**config.mk**
```make
export PLATFORM = ihp-sg13g2
export DESIGN_NAME = serial_addsub
export DESIGN_NICKNAME = d
export VERILOG_FILES = /design/src/rtl/serial_addsub_pkg.sv /design/src/rtl/serial_bit_cell.sv /design/src/rtl/serial_addsub.sv
export SDC_FILE = /design/constraint.sdc
export NUM_CORES = 1
export LEC_CHECK = 0
export ABC_AREA = 1
export BUFFER_PORTS_ARGS = -buffer_cell sg13g2_buf_4
export CAP_MARGIN = 20
export CORE_ASPECT_RATIO = 0.8
export CORE_MARGIN = 22
export CORE_UTILIZATION = 28
export CTS_CLUSTER_DIAMETER = 200
export DETAILED_ROUTE_END_ITERATION = 8
export PLACE_DENSITY = 0.49
export REMOVE_ABC_BUFFERS = 1
export SLEW_MARGIN = 20
export SYNTH_ARGS = -nofsm -noshare
export SYNTH_HDL_FRONTEND = slang
export SYNTH_HIERARCHICAL = 1
export SYNTH_SLANG_ARGS = --single-unit
```
**constraint.sdc**
```tcl
create_clock -name clk -period 1.47 [get_ports clk]
set_clock_uncertainty 0.05 [all_clocks]
set_input_delay 0.294 -clock clk [delete_from_list [all_inputs] [get_ports clk]]
set_output_delay 0.294 -clock clk [all_outputs]
set_load 0.02 [all_outputs]
```
**src/rtl/serial_addsub_pkg.sv**
```systemverilog
// Shared definitions for the bit-serial adder/subtractor: FSM state
// encoding and the add/subtract mode constants.
package serial_addsub_pkg;

    // State codes kept as plain constants so older code can still compare against them.
    localparam logic [1:0] ST_IDLE = 2'd0;
    localparam logic [1:0] ST_RUN  = 2'd1;
    localparam logic [1:0] ST_DONE = 2'd2;

    typedef enum logic [1:0] {
        IDLE = ST_IDLE,
        RUN  = ST_RUN,
        DONE = ST_DONE
    } state_e;

    localparam logic MODE_ADD = 1'b0;
    localparam logic MODE_SUB = 1'b1;

endpackage : serial_addsub_pkg

```
**src/rtl/serial_bit_cell.sv**
```systemverilog
// One-bit add/subtract cell. In subtract mode cin/cout carry the borrow,
// so the chain computes A - B with an initial borrow of zero.
module serial_bit_cell
    import serial_addsub_pkg::*;
(
    input  logic a,
    input  logic b,
    input  logic cin,
    input  logic mode,
    output logic s,
    output logic cout
);

    // Sum bit is the same for add and subtract; only the carry/borrow rule differs.
    always_comb begin
        s = a ^ b ^ cin;
        if (mode == MODE_SUB) begin
            cout = (~a & b) | (~a & cin) | (b & cin);
        end else begin
            cout = (a & b) | (a & cin) | (b & cin);
        end
    end

endmodule : serial_bit_cell

```
**src/rtl/serial_addsub.sv**
```systemverilog
// Bit-serial WIDTH-bit adder/subtractor controller. Operands are latched
// on an accepted start and fed LSB first through a single serial_bit_cell;
// the result word is assembled by shifting sums in at the MSB.
// Optional feature macro: SERIAL_ADDSUB_OVF_EN enables the signed overflow
// flag; without it the ovf port is tied low.
module serial_addsub
    import serial_addsub_pkg::*;
#(
    parameter int WIDTH = 8
) (
    input  logic             clk,
    input  logic             rst,
    input  logic             start,
    input  logic             mode,
    input  logic [WIDTH-1:0] a,
    input  logic [WIDTH-1:0] b,
    output logic             busy,
    output logic             done,
    output logic [WIDTH-1:0] result,
    output logic             carry,
    output logic             ovf
);

    localparam int CNT_W = $clog2(WIDTH);
    localparam logic [CNT_W-1:0] LAST_BIT = CNT_W'(WIDTH - 1);

    state_e           state_reg;
    state_e           state_next;
    logic [WIDTH-1:0] a_reg;
    logic [WIDTH-1:0] b_reg;
    logic [WIDTH-1:0] result_reg;
    logic [CNT_W-1:0] cnt_reg;
    logic             mode_reg;
    logic             carry_reg;
    logic             cell_s;
    logic             cell_cout;
    logic             last_bit;

    assign last_bit = (state_reg == RUN) && (cnt_reg == LAST_BIT);

    serial_bit_cell u_cell (
        .a    (a_reg[0]),
        .b    (b_reg[0]),
        .cin  (carry_reg),
        .mode (mode_reg),
        .s    (cell_s),
        .cout (cell_cout)
    );

    // Next-state logic: start is only looked at in IDLE, DONE lasts one cycle.
    always_comb begin
        state_next = state_reg;
        case (state_reg)
            IDLE:    if (start) state_next = RUN;
            RUN:     if (last_bit) state_next = DONE;
            DONE:    state_next = IDLE;
            default: state_next = IDLE;
        endcase
    end

    // State, operand shifters, bit counter, carry and result assembly.
    always_ff @(posedge clk) begin
        if (rst) begin
            state_reg  <= IDLE;
            a_reg      <= '0;
            b_reg      <= '0;
            result_reg <= '0;
            cnt_reg    <= '0;
            mode_reg   <= MODE_ADD;
            carry_reg  <= 1'b0;
        end else begin
            state_reg <= state_next;
            case (state_reg)
                IDLE: begin
                    if (start) begin
                        a_reg      <= a;
                        b_reg      <= b;
                        mode_reg   <= mode;
                        result_reg <= '0;
                        cnt_reg    <= '0;
                        carry_reg  <= 1'b0;
                    end
                end
                RUN: begin
                    a_reg      <= a_reg >> 1;
                    b_reg      <= b_reg >> 1;
                    result_reg <= {cell_s, result_reg[WIDTH-1:1]};
                    carry_reg  <= cell_cout;
                    // Counter parks on the last bit index rather than wrapping.
                    if (!last_bit) begin
                        cnt_reg <= cnt_reg + 1'b1;
                    end
                end
                default: begin
                end
            endcase
        end
    end

`ifdef SERIAL_ADDSUB_OVF_EN
    logic a_msb_reg;
    logic b_msb_reg;
    logic ovf_reg;

    // Capture operand sign bits at accept and judge overflow on the final bit.
    always_ff @(posedge clk) begin
        if (rst) begin
            a_msb_reg <= 1'b0;
            b_msb_reg <= 1'b0;
            ovf_reg   <= 1'b0;
        end else if (state_reg == IDLE && start) begin
            a_msb_reg <= a[WIDTH-1];
            b_msb_reg <= b[WIDTH-1];
            ovf_reg   <= 1'b0;
        end else if (last_bit) begin
            if (mode_reg == MODE_SUB) begin
                ovf_reg <= (a_msb_reg != b_msb_reg) && (cell_s != a_msb_reg);
            end else begin
                ovf_reg <= (a_msb_reg == b_msb_reg) && (cell_s != a_msb_reg);
            end
        end
    end

    assign ovf = ovf_reg;
`else
    assign ovf = 1'b0;
`endif

    assign busy   = (state_reg != IDLE);
    assign done   = (state_reg == DONE);
    assign result = result_reg;
    assign carry  = carry_reg;

endmodule : serial_addsub
```
**After elaboration in Yosys (flattened, before gate mapping)**

Cells that the tools add are included.

- Add/subtract/negate cells: 1
- Eq/ne operators: 6
- Multiplexer cells: 15
- Bitwise operators: 12
- Reduce and logical (&&, ||, !) cells: 8

Operator list:

| kind | number |
|---|---|
| case mux 8 bit (2 select lines) | 3 |
| two-way mux 8 bit | 3 |
| two-way mux 3 bit | 2 |
| inequality test 2 bit (second input constant) | 3 |
| case mux 3 bit (2 select lines) | 1 |
| AND reduction 2 bit | 3 |
| bitwise AND 1 bit | 5 |
| two-way mux 2 bit | 2 |
| OR 1 bit | 4 |
| case mux 2 bit (2 select lines) | 1 |
| nonzero test 2 bit | 2 |
| adder 3 x 1 -> 3 bit (second input constant) | 1 |
| == test 3 bit (second input constant) | 1 |
| AND reduction 3 bit | 1 |
| == test 2 x 1 -> 1 bit (second input constant) | 1 |
| == test 2 bit (second input constant) | 1 |
| zero test 2 bit | 1 |
| two-way mux 1 bit | 2 |
| case mux 1 bit (2 select lines) | 1 |
| bitwise XOR 1 bit | 2 |
| logical AND 1 bit | 1 |
| NOT 1 bit | 1 |

- Register bits: 31
- Input bits: 20
- Word-level logic and storage cells: 49

**Depth between registers and ports, before layout**

Gate-level depths: netlist of run 1.

- Depth in word-level cells: 6
- Mapped depth: 8
- Gate-level depth less buffers: 6

**Cells and area by module**

Netlist of run 1, hierarchy kept.

Modules (own cells, without submodules):

| module | times used | cells an instance | area an instance (µm²) | sequential area each (µm²) |
|---|---|---|---|---|
| serial_addsub | 1 | 154 | 2628.6 | 1518.7 |
| serial_bit_cell | 1 | 12 | 101.6 | 0.0 |

**Worst setup path before layout of run 1**

OpenSTA, ideal clock, no wires.

- Path kind: in2reg
- Start point: input start
- End point: register a_reg[7]
- Library setup time: 0.122 ns
- Arrival: 0.690 ns
- Path slack: 0.608 ns
- Cell stages on the path: 4
- Buffers on the path: 1
- Cell sequence: o21ai_1 > buf_1 > a22oi_1 > nor2_1

- Longest elaborated chain between the ends: 2

Ends and longest elaborated chain:

| element | RTL line | RTL |
|---|---|---|
| from (decl) | serial_addsub.sv:13 | `input logic start,` |
| inequality test 2 bit (no line) | n/a |  |
| AND reduction 2 bit (no line) | n/a |  |
| to (signal assigned) | serial_addsub.sv:85 | `a_reg <= a_reg >> 1;` |
| to (decl) | serial_addsub.sv:29 | `logic [WIDTH-1:0] a_reg;` |

Every way passes these cells.
A chain may end at the register's enable or synchronous reset.

**Worst setup path in the final report of run 1**

- Start point: register state_reg[0]
- End point: register b_reg[1]

- Longest elaborated chain between the ends: 3

Ends and longest elaborated chain:

| element | RTL line | RTL |
|---|---|---|
| from (decl) | serial_addsub.sv:27 | `state_e state_reg;` |
| from (signal assigned) | serial_addsub.sv:72 | `state_reg <= state_next;` |
| == test 2 x 1 -> 1 bit / zero test 2 bit (equally long branches) | serial_addsub.sv:73 | `case (state_reg)` |
| nonzero test 2 bit (no line) / inequality test 2 bit (equally long branches) | n/a |  |
| AND reduction 2 bit (no line) | n/a |  |
| to (signal assigned) | serial_addsub.sv:86 | `b_reg <= b_reg >> 1;` |
| to (decl) | serial_addsub.sv:30 | `logic [WIDTH-1:0] b_reg;` |

Several ways; a longest one is shown, not always the timed one.

==> reports/qor.csv, run 1 <==
metric,value,unit
globalplace.congestion,0.497,
design_area,0.00349,mm2
worst-r2r-setup-slack,0.29,ns
finalSetupViolCount,0,
drv_fanout,0,
cp.buffers_inverters,4,
critPathArrivalTime,1.22,ns
most-common-layout-cells,"buf_4, a21oi_1, dfrbpq_1, tiehi, o21ai_1",
setup-tns-final,0,ns
rsz0062_at_grt,no,
tritoncts,done,
drc,0,
holdPathEnd,result[2]$_SDFFE_PP0P_,
htree_levels,3,
slowest_stage,dfrbpq_1,
pwr-share-clk,23.7,%
track_usage,3.65,%
crit_path_end_kind,flip-flop,
yosys_warnings,4,
nWellTaps,0,
crit_type,reg -> reg,
placed_cell_area,0.00336,mm2
reg2reg_depth,8,
ir_worst_vdd,5.18,mV
portBuffers,30,
required,1.51,ns
cts_hold_buf,0,
synth_area,0.00273,mm2
cts_sinks,31,
ios,32,
final_core_util,36.5,%
ant_nets,0,
syn2layout_area_growth,27.9,%
timing.rr.start,state_reg[0]$_SDFFE_PP0P_,
power.density,517,mW/mm2
antenna_cells,0,
comb_power_share,8.9,%
p_leak,395,nW
drive_gt1_share,17.5,%
ys_seq_elements,31,
hold_depth,2,
avgRoutedWirePerCell,20.4,um
hold_viol,0,
antenna_found_initial,0,
cts_setup_buffers,0,
core_area,0.00956,mm2
die_w,154,um
cp-start-kind,flip-flop,
syn_inst,166,
cpMostUsedCell,buf_1,
crit_family,buffers and inverters,
synth_compound_area_share,21.3,%
overflow,0,
rows,23,
avgSynthCellArea,16.4,um2
num-fill-cells,626,
synthXorXnorAreaFrac,1.06,%
seqPwrFrac,67.4,%
fin_ws,0.294,ns
finalCritPeriodShare,80.0,%
path_max_fanout,8,
synth_comb_area_leader,compound AO/OA/AOI/OAI gates,
cts_inserted_buffers,9,
power.internal,0.00149,W
synth_cell_types,21,
routed_wl,4900,um
clockRootBuffer,buf_4,
cts_resized,0,
clock_latency,0.22,ns
start_util,28.6,%
dieHeight,132,um
dp_hpwl,3860,um
grt_pass1_wl,8040,um
p_sw,0.000311,W
r2r-end,b_reg[1]$_SDFFE_PP0P_,
status,completed,
maxCapViolations,0,
clk_pin_slew,0.04,ns
synth_simple_gate_area_share,14.2,%
worst_hold_path_type,in -> reg,
first_iter_violations,68,
slew_viol_final,0,
path_cells,inv_2 > nor2_2 > inv_1 > nand2_1 > buf_1 > buf_1 > o21ai_1 > a21oi_1,
ys_seq_area_share,55.6,%
clock_path_buffers,2,
die_area,0.0204,mm2
hp-start,rst,
final_common_cell,buf_4,
nets,261,
vias_per_cell,4.99,
fmax,0.850,GHz
max_slew_margin,89.7,%
dr.pass1.iters,4,
yosys-mux-area-fraction,0,%
finalCriticalPeriod,1.18,ns
post-place-ws,0.293,ns
first_global_vias,1328,
tightest_slew,0.259,ns
swShare,17.2,%
slowest_delay,0.20,ns
via_count,1197,
grt_max_degree,9,
cell type report:
| type | count | area, um2 | area share, % |
|---|---|---|---|
| repair buffers | 46 | 552 | 15.8 |
| flip-flops and latches | 31 | 1520 | 43.5 |
| inverters | 10 | 56.2 | 1.61 |
| multi-input cells | 111 | 998 | 28.6 |
| tie cells | 32 | 232 | 6.65 |
| clock inverters | 1 | 5.44 | 0.156 |
| clock buffers | 9 | 131 | 3.74 |
metrics by stage:
stage          std cells  total power, W  hold WS, ns
3_3_place_gp         230         0.00139        0.239
3_5_place_dp         230         0.00139        0.245
6_report             240         0.00180        0.180
4_1_cts              240         0.00182        0.170
5_1_grt              240         0.00188        0.167
2_1_floorplan        184         0.00132        0.224
routing by layer:
layer   vias up  GRT usage [%]  routed length, um
Metal5        -              0                  0
Metal3        2           5.97               2140
Metal1      707              -                  -
Metal4        0              0                  7
Metal2      488           8.95               2750
how the worst max path moves through the flow:
stage                                         start                endpoint  slack (ns)  cells past startpoint
after floorplan           state_reg[0]$_SDFFE_PP0P_   a_reg[0]$_SDFFE_PP0P_        0.05                      6
after global placement                        start  result[0]$_SDFFE_PP0P_        0.33                      5
after detailed placement  state_reg[0]$_SDFFE_PP0P_   b_reg[3]$_SDFFE_PP0P_        0.29                      8
after CTS                 state_reg[0]$_SDFFE_PP0P_   b_reg[3]$_SDFFE_PP0P_        0.28                      8
after global routing      state_reg[0]$_SDFFE_PP0P_   b_reg[1]$_SDFFE_PP0P_        0.16                      8
final                     state_reg[0]$_SDFFE_PP0P_   b_reg[1]$_SDFFE_PP0P_        0.29                      8
power by group through the flow:
stage               clock (W)  sequential (W)  combinational [W]
floorplan                   0         0.00122          0.0000918
global placement            0         0.00123           0.000162
global route         0.000482         0.00122           0.000183
finish               0.000428         0.00122           0.000161
CTS                  0.000446         0.00122           0.000163
detailed placement          0         0.00123           0.000162
worst register-to-register path: cells and delay by family, from the launching register on:
family / cells / stage delay, ns
AOI/OAI and AO/OA: 2 / 0.16
and+or+nand+nor: 2 / 0.21
DFF: 1 / 0.20
buffers and inverters: 4 / 0.44
synth_stat cells:
| master | instances | area [um2] |
|---|---|---|
| inv_2 | 1 | 7.26 |
| buf_2 | 4 | 36.3 |
| nor2_1 | 12 | 87.1 |
| dfrbpq_1 | 31 | 1520 |
| o21ai_1 | 18 | 163 |
| or2_1 | 1 | 9.07 |
| inv_1 | 9 | 49.0 |
| nand2_2 | 1 | 10.9 |
| nor2b_1 | 14 | 127 |
| xor2_1 | 1 | 14.5 |
| tielo | 1 | 7.26 |
| nor3_1 | 1 | 9.07 |
| nand3_1 | 5 | 45.4 |
| buf_1 | 5 | 36.3 |
| xnor2_1 | 1 | 14.5 |
| a22oi_1 | 11 | 119 |
| nor2_2 | 1 | 10.9 |
| nand2_1 | 12 | 87.1 |
| buf_8 | 3 | 70.8 |
| a21oi_1 | 33 | 299 |
| tiehi | 1 | 7.26 |
cell families after synthesis:
| kind of cell | after synthesis |
|---|---|
| other cells | 2 |
| buf+inv | 22 |
| compound gates | 62 |
| xor+xnor | 2 |
| simple gates | 47 |
| flops | 31 |
Power figures use the tool's default switching activity.
==> inputs of run 2 (changes only) <==
--- a/config.mk
+++ b/config.mk
@@ -5,7 +5,7 @@
 export SDC_FILE = /design/constraint.sdc
 export NUM_CORES = 1
 export LEC_CHECK = 0
-export ABC_AREA = 1
+export ABC_AREA = 0
 export BUFFER_PORTS_ARGS = -buffer_cell sg13g2_buf_4
 export CAP_MARGIN = 20
 export CORE_ASPECT_RATIO = 0.8
==> constraint.sdc (replaced) <==
create_clock -name clk -period 1.2 [get_ports clk]
set_clock_uncertainty 0.05 [all_clocks]
set_input_delay 0.24 -clock clk [delete_from_list [all_inputs] [get_ports clk]]
set_output_delay 0.24 -clock clk [all_outputs]
set_load 0.02 [all_outputs]
==> run 2 against run 1 <==
Against the previous run: clock power up 19%; area after synthesis fell by 1.3%; utilization rose by 0.43 points; non-clock buffer count up 5; sequential power up 22%; design area increased by 0.73%; synthesized cell count is 4.2% lower; count of clock-buffer cells in the layout unchanged; critical path type unchanged; largest power group unchanged.
==> reports/qor.csv, run 2 <==
metric,value,unit
status,completed,
timing.rr.start,state_reg[0]$_SDFFE_PP0P_,
cts_inserted_buffers,9,
maxCapViolations,0,
syn_inst,159,
globalplace.congestion,0.496,
synthFlopType,dfrbpq_1,
cp-endpoint,a_reg[1]$_SDFFE_PP0P_,
tightest_slew,0.269,ns
ant_nets,0,
first_iter_violations,44,
dieHeight,132,um
ys_seq_elements,31,
path_max_fanout,7,
crit_path_end_kind,flip-flop,
clockRootBuffer,buf_4,
clock_latency,0.22,ns
drv_fanout,0,
syn2layout_area_growth,30.6,%
r2r-end,a_reg[1]$_SDFFE_PP0P_,
start_util,28.3,%
netlist.area_leader.share,56.4,%
die_area,0.0202,mm2
dp_hpwl,3960,um
vias_per_cell,5.07,
ys_top_cells_by_area,"dfrbpq_1, a221oi_1, a21oi_1",
path_cells,nor2b_1 > buf_1 > a21oi_1 > a221oi_1,
max_slew_margin,89.3,%
worst_hold_path_type,in -> reg,
dr.pass1.iters,4,
core_area,0.00951,mm2
reg2reg_depth,4,
cp.buffers_inverters,1,
seqCellArea,0.00152,mm2
synth_cell_types,23,
crit_type,reg -> reg,
avgRoutedWirePerCell,21.1,um
antenna_found_initial,0,
avgSynthCellArea,16.9,um2
cts_sinks,31,
cts_setup_buffers,0,
finalCriticalPeriod,1.10,ns
antenna_cells,0,
clk_pin_slew,0.04,ns
slowest_delay,0.22,ns
most-common-layout-cells,"buf_4, dfrbpq_1, tiehi",
crit_family,compound AO/OA/AOI/OAI gates,
num-fill-cells,632,
hold_viol,0,
via_count,1201,
rsz0062_at_grt,no,
yosys_warnings,4,
power.density,625,mW/mm2
first_global_vias,1309,
nets,258,
finalSetupViolCount,0,
slowest_stage,nor2b_1,
rows,23,
ys_seq_area_share,56.4,%
cts_resized,0,
die_w,154,um
critPathArrivalTime,1.12,ns
drc,0,
worst-r2r-setup-slack,0.10,ns
ir_worst_vdd,4.45,mV
grt_pass1_wl,7910,um
yosysMostFrequentCell,dfrbpq_1,
final_core_util,37.0,%
routed_wl,4990,um
yosysTopAreaCell,dfrbpq_1,
p_leak,388,nW
cp-start-kind,flip-flop,
p_total,0.00220,W
slew_viol_final,0,
drive_gt1_share,18.6,%
ios,32,
grt_max_degree,9,
multi_input_area,953,um2
nWellTaps,0,
cts_hold_buf,0,
fmax,0.911,GHz
required,1.22,ns
overflow,0,
track_usage,3.62,%
tritoncts,done,
portBuffers,30,
final_common_cell,buf_4,
hp-start,rst,
cp_num_cells,4,
setup.worst_path.start,state_reg[0]$_SDFFE_PP0P_,
finalCritPeriodShare,91.5,%
ys_top_cells_by_count,"dfrbpq_1, a21oi_1, nand2_1, nor2_1, inv_1",
htree_levels,3,
synth_area,0.00269,mm2
clock_path_buffers,2,
run 2: cell count changes after synthesis, sizes merged, moves of 2 or more:
cell / delta
a221oi: +13
nand2: +5
nand2b: +3
nor2: +4
nor3: +2
nor2b: -12
a21oi: -13
o21ai: -17
nand3: -3
xnor2: +2
inv: +5
run 2: layer usage:
layer   part of all wire [%]  up-vias  routed length, um  global-route usage (%)
Metal2                    50      500               2510                    7.74
Metal1                     -      699                  -                       -
Metal5                     0        -                  0                       0
Metal4                 0.060        0                  3                       0
Metal3                    50        2               2480                    6.82
run 2: how the worst min path moves through the flow:
stage                                  endpoint  slack, ns  cells past startpoint
after floorplan           a_reg[1]$_SDFFE_PP0P_       0.22                      2
after global placement    b_reg[4]$_SDFFE_PP0P_       0.24                      2
after detailed placement  a_reg[5]$_SDFFE_PP0P_       0.25                      2
after CTS                 mode_reg$_SDFFE_PP0P_       0.13                      3
after global routing      mode_reg$_SDFFE_PP0P_       0.12                      3
final                     a_reg[7]$_SDFFE_PP0P_       0.14                      2
run 2: layout make-up:
| class | instances | share of cell area (%) |
|---|---|---|
| repair buffers | 51 | 17.0 |
| clock inverters | 1 | 0.155 |
| clock buffers | 9 | 3.71 |
| flip-flops and latches | 31 | 43.2 |
| inverters | 15 | 2.32 |
| tie cells | 32 | 6.60 |
| multi-input cells | 98 | 27.1 |
run 2: cell families (layout without fill, tap and decap cells):
kind of cell    after synthesis  count (layout)  synth area share, %
mux                           1               1                0.674
buf+inv                      28              76                 7.75
simple gates                 46              46                 13.1
other cells                   2              32                0.539
xor+xnor                      4               4                 2.16
compound gates               47              47                 19.4
flops                        31              31                 56.4
run 2: stage by stage:
| step | std cells | hold slack [ns] | setup slack, ns | area [um2] | setup TNS (ns) |
|---|---|---|---|---|---|
| floorplan | 176 | 0.225 | -0.397 | 2790 | -9.76 |
| global placement | 227 | 0.243 | 0.149 | 3380 | 0 |
| detailed placement | 227 | 0.249 | 0.108 | 3380 | 0 |
| CTS | 237 | 0.127 | 0.0959 | 3520 | 0 |
| global route | 237 | 0.120 | 0.0417 | 3520 | 0 |
| finish | 237 | 0.137 | 0.103 | 3520 | 0 |
run 2: power breakdown:
| group | switching (W) | internal (W) |
|---|---|---|
| logic | 0.000112 | 0.0000937 |
| clock network | 0.000233 | 0.000276 |
| registers | 0.0000219 | 0.00146 |
run 2: worst register-to-register path: stages (launching register included):
cell,delay [ns]
dfrbpq_1,0.21
nor2b_1,0.22
buf_1,0.20
a21oi_1,0.10
a221oi_1,0.16
==> inputs of run 3 (changes only) <==
--- a/config.mk
+++ b/config.mk
@@ -13,7 +13,7 @@
 export CORE_UTILIZATION = 28
 export CTS_CLUSTER_DIAMETER = 200
 export DETAILED_ROUTE_END_ITERATION = 8
-export PLACE_DENSITY = 0.49
+export PLACE_DENSITY = 0.51
 export REMOVE_ABC_BUFFERS = 1
 export SLEW_MARGIN = 20
 export SYNTH_ARGS = -nofsm -noshare
==> constraint.sdc (replaced) <==
create_clock -name clk -period 0.9 [get_ports clk]
set_clock_uncertainty 0.05 [all_clocks]
set_input_delay 0.18 -clock clk [delete_from_list [all_inputs] [get_ports clk]]
set_output_delay 0.18 -clock clk [all_outputs]
set_load 0.02 [all_outputs]
==> run 3 against run 2 <==
Against the previous run: the run now ends with setup timing unresolved; sequential share of layout area fell by 5.0 points; die area unchanged; wire length increased by 6.0%; critical path depth rose by 1; first-iteration DRC count up 20%; non-clock buffer count grew 21; worst setup slack worse by 0.14 ns; largest cell class unchanged; largest power group unchanged.
==> reports/qor.csv, run 3 (synthesized netlist as in run 2, its figures left out) <==
metric,value,unit
worst-r2r-setup-slack,-0.04,ns
rsz0062_at_grt,yes,
dieHeight,132,um
required,0.93,ns
ir_worst_vdd,9.35,mV
via_count,1298,
globalplace.congestion,0.501,
cp-start-kind,flip-flop,
reg2reg_depth,5,
timing.rr.start,state_reg[0]$_SDFFE_PP0P_,
maxCapViolations,0,
dr.pass1.iters,4,
clock_path_buffers,2,
avgRoutedWirePerCell,20.5,um
slowest_delay,0.19,ns
overflow,0,
hold_viol,0,
setup-tns-final,-0.197,ns
fin_hold_ws,0.0667,ns
htree_levels,3,
nets,279,
most-common-layout-cells,"buf_4, tiehi, dfrbpq_1",
clk_pin_slew,0.04,ns
drv_fanout,0,
hold_depth,2,
final_core_util,41.9,%
hp-start,rst,
crit_type,reg -> reg,
finalCritPeriodShare,104,%
clock_latency,0.22,ns
syn2layout_area_growth,47.9,%
start_util,28.3,%
cts_hold_buf,0,
slew_viol_final,0,
post-place-ws,-0.0821,ns
num-fill-cells,590,
dp_hpwl,3880,um
drive_gt1_share,33.7,%
ant_nets,0,
grt_max_degree,9,
core_area,0.00951,mm2
portBuffers,30,
path_cells,o21ai_1 > buf_2 > buf_2 > a21oi_2 > a221oi_1,
nWellTaps,0,
vias_per_cell,5.03,
crit_family,compound AO/OA/AOI/OAI gates,
r2r-end,a_reg[1]$_SDFFE_PP0P_,
cpMostUsedCell,buf_2,
critPathArrivalTime,0.97,ns
first_iter_violations,53,
holdPathEnd,cnt_reg[0]$_SDFFE_PP0P_,
routed_wl,5290,um
worst_hold_path_type,in -> reg,
slowest_stage,dfrbpq_2,
tritoncts,done,
grt_pass1_wl,8280,um
first_global_vias,1377,
max_slew_margin,94.4,%
cts_inserted_buffers,9,
die_area,0.0202,mm2
ios,32,
cts_sinks,31,
seqCellArea,0.00152,mm2
clockRootBuffer,buf_4,
antenna_found_initial,0,
fin_ws,-0.0383,ns
status,finished with violations,
antenna_cells,0,
finalCriticalPeriod,0.938,ns
cp.buffers_inverters,2,
multi_input_area,0.00107,mm2
violations,setup timing,
p_total,0.00308,W
power.density,773,mW/mm2
crit_path_end_kind,flip-flop,
fmax,1.07,GHz
die_w,154,um
finalSetupViolCount,15,
rows,23,
p_leak,371,nW
tightest_slew,0.140,ns
drc,0,
path_max_fanout,6,
final_common_cell,buf_4,
track_usage,3.75,%
## run 3: worst max-delay path by stage
stage                                    startpoint                     to  slack (ns)  cells past startpoint
after global routing      state_reg[0]$_SDFFE_PP0P_  a_reg[1]$_SDFFE_PP0P_       -0.13                      5
after CTS                 state_reg[0]$_SDFFE_PP0P_  a_reg[6]$_SDFFE_PP0P_       -0.02                      5
after floorplan           state_reg[0]$_SDFFE_PP0P_  a_reg[0]$_SDFFE_PP0P_       -0.67                      3
after detailed placement                      start  a_reg[6]$_SDFFE_PP0P_       -0.08                      6
after global placement                        start  b_reg[5]$_SDFFE_PP0P_       -0.08                      6
final                     state_reg[0]$_SDFFE_PP0P_  a_reg[1]$_SDFFE_PP0P_       -0.04                      5
## run 3: cell type report
class,count,area share [%]
Sequential cell,31,38.2
Multi-Input combinational cell,98,26.9
Tie cell,32,5.83
Timing Repair Buffer,72,23.5
Inverter,15,2.09
Clock inverter,1,0.137
Clock buffer,9,3.28
## run 3: repair_timing
item | CTS | global route
endpoints found under the hold margin | 0 | 0
endpoints found under the setup margin | 25 | 31
pin swaps | 15 | 10
setup buffers | 11 | 6
resized for setup | 18 | 23
## run 3: report_power, final
group / switching, W / internal, W
sequential: 0.0000347 / 0.00195
combinational: 0.000180 / 0.000209
clock: 0.000333 / 0.000368
total: 0.000548 / 0.00253
## run 3: metrics by stage
step / std cells / area, um2
after floorplan: 176 / 2790
after global placement: 233 / 3540
after detailed placement: 233 / 3540
after CTS: 253 / 3820
after global routing: 258 / 3980
final: 258 / 3980
## run 3: metal layers
layer   vias to the layer above  wire [um]  track usage (%)
Metal1                      739          -                -
Metal2                      555       2740             8.28
Metal3                        4       2500             6.87
Metal4                        0         51                0
Metal5                        -          0                0
## run 3: worst register-to-register path, stage by stage, from the launching register on
cell and delay, ns:
dfrbpq_2 0.19, o21ai_1 0.14, buf_2 0.16, buf_2 0.10, a21oi_2 0.03, a221oi_1 0.13
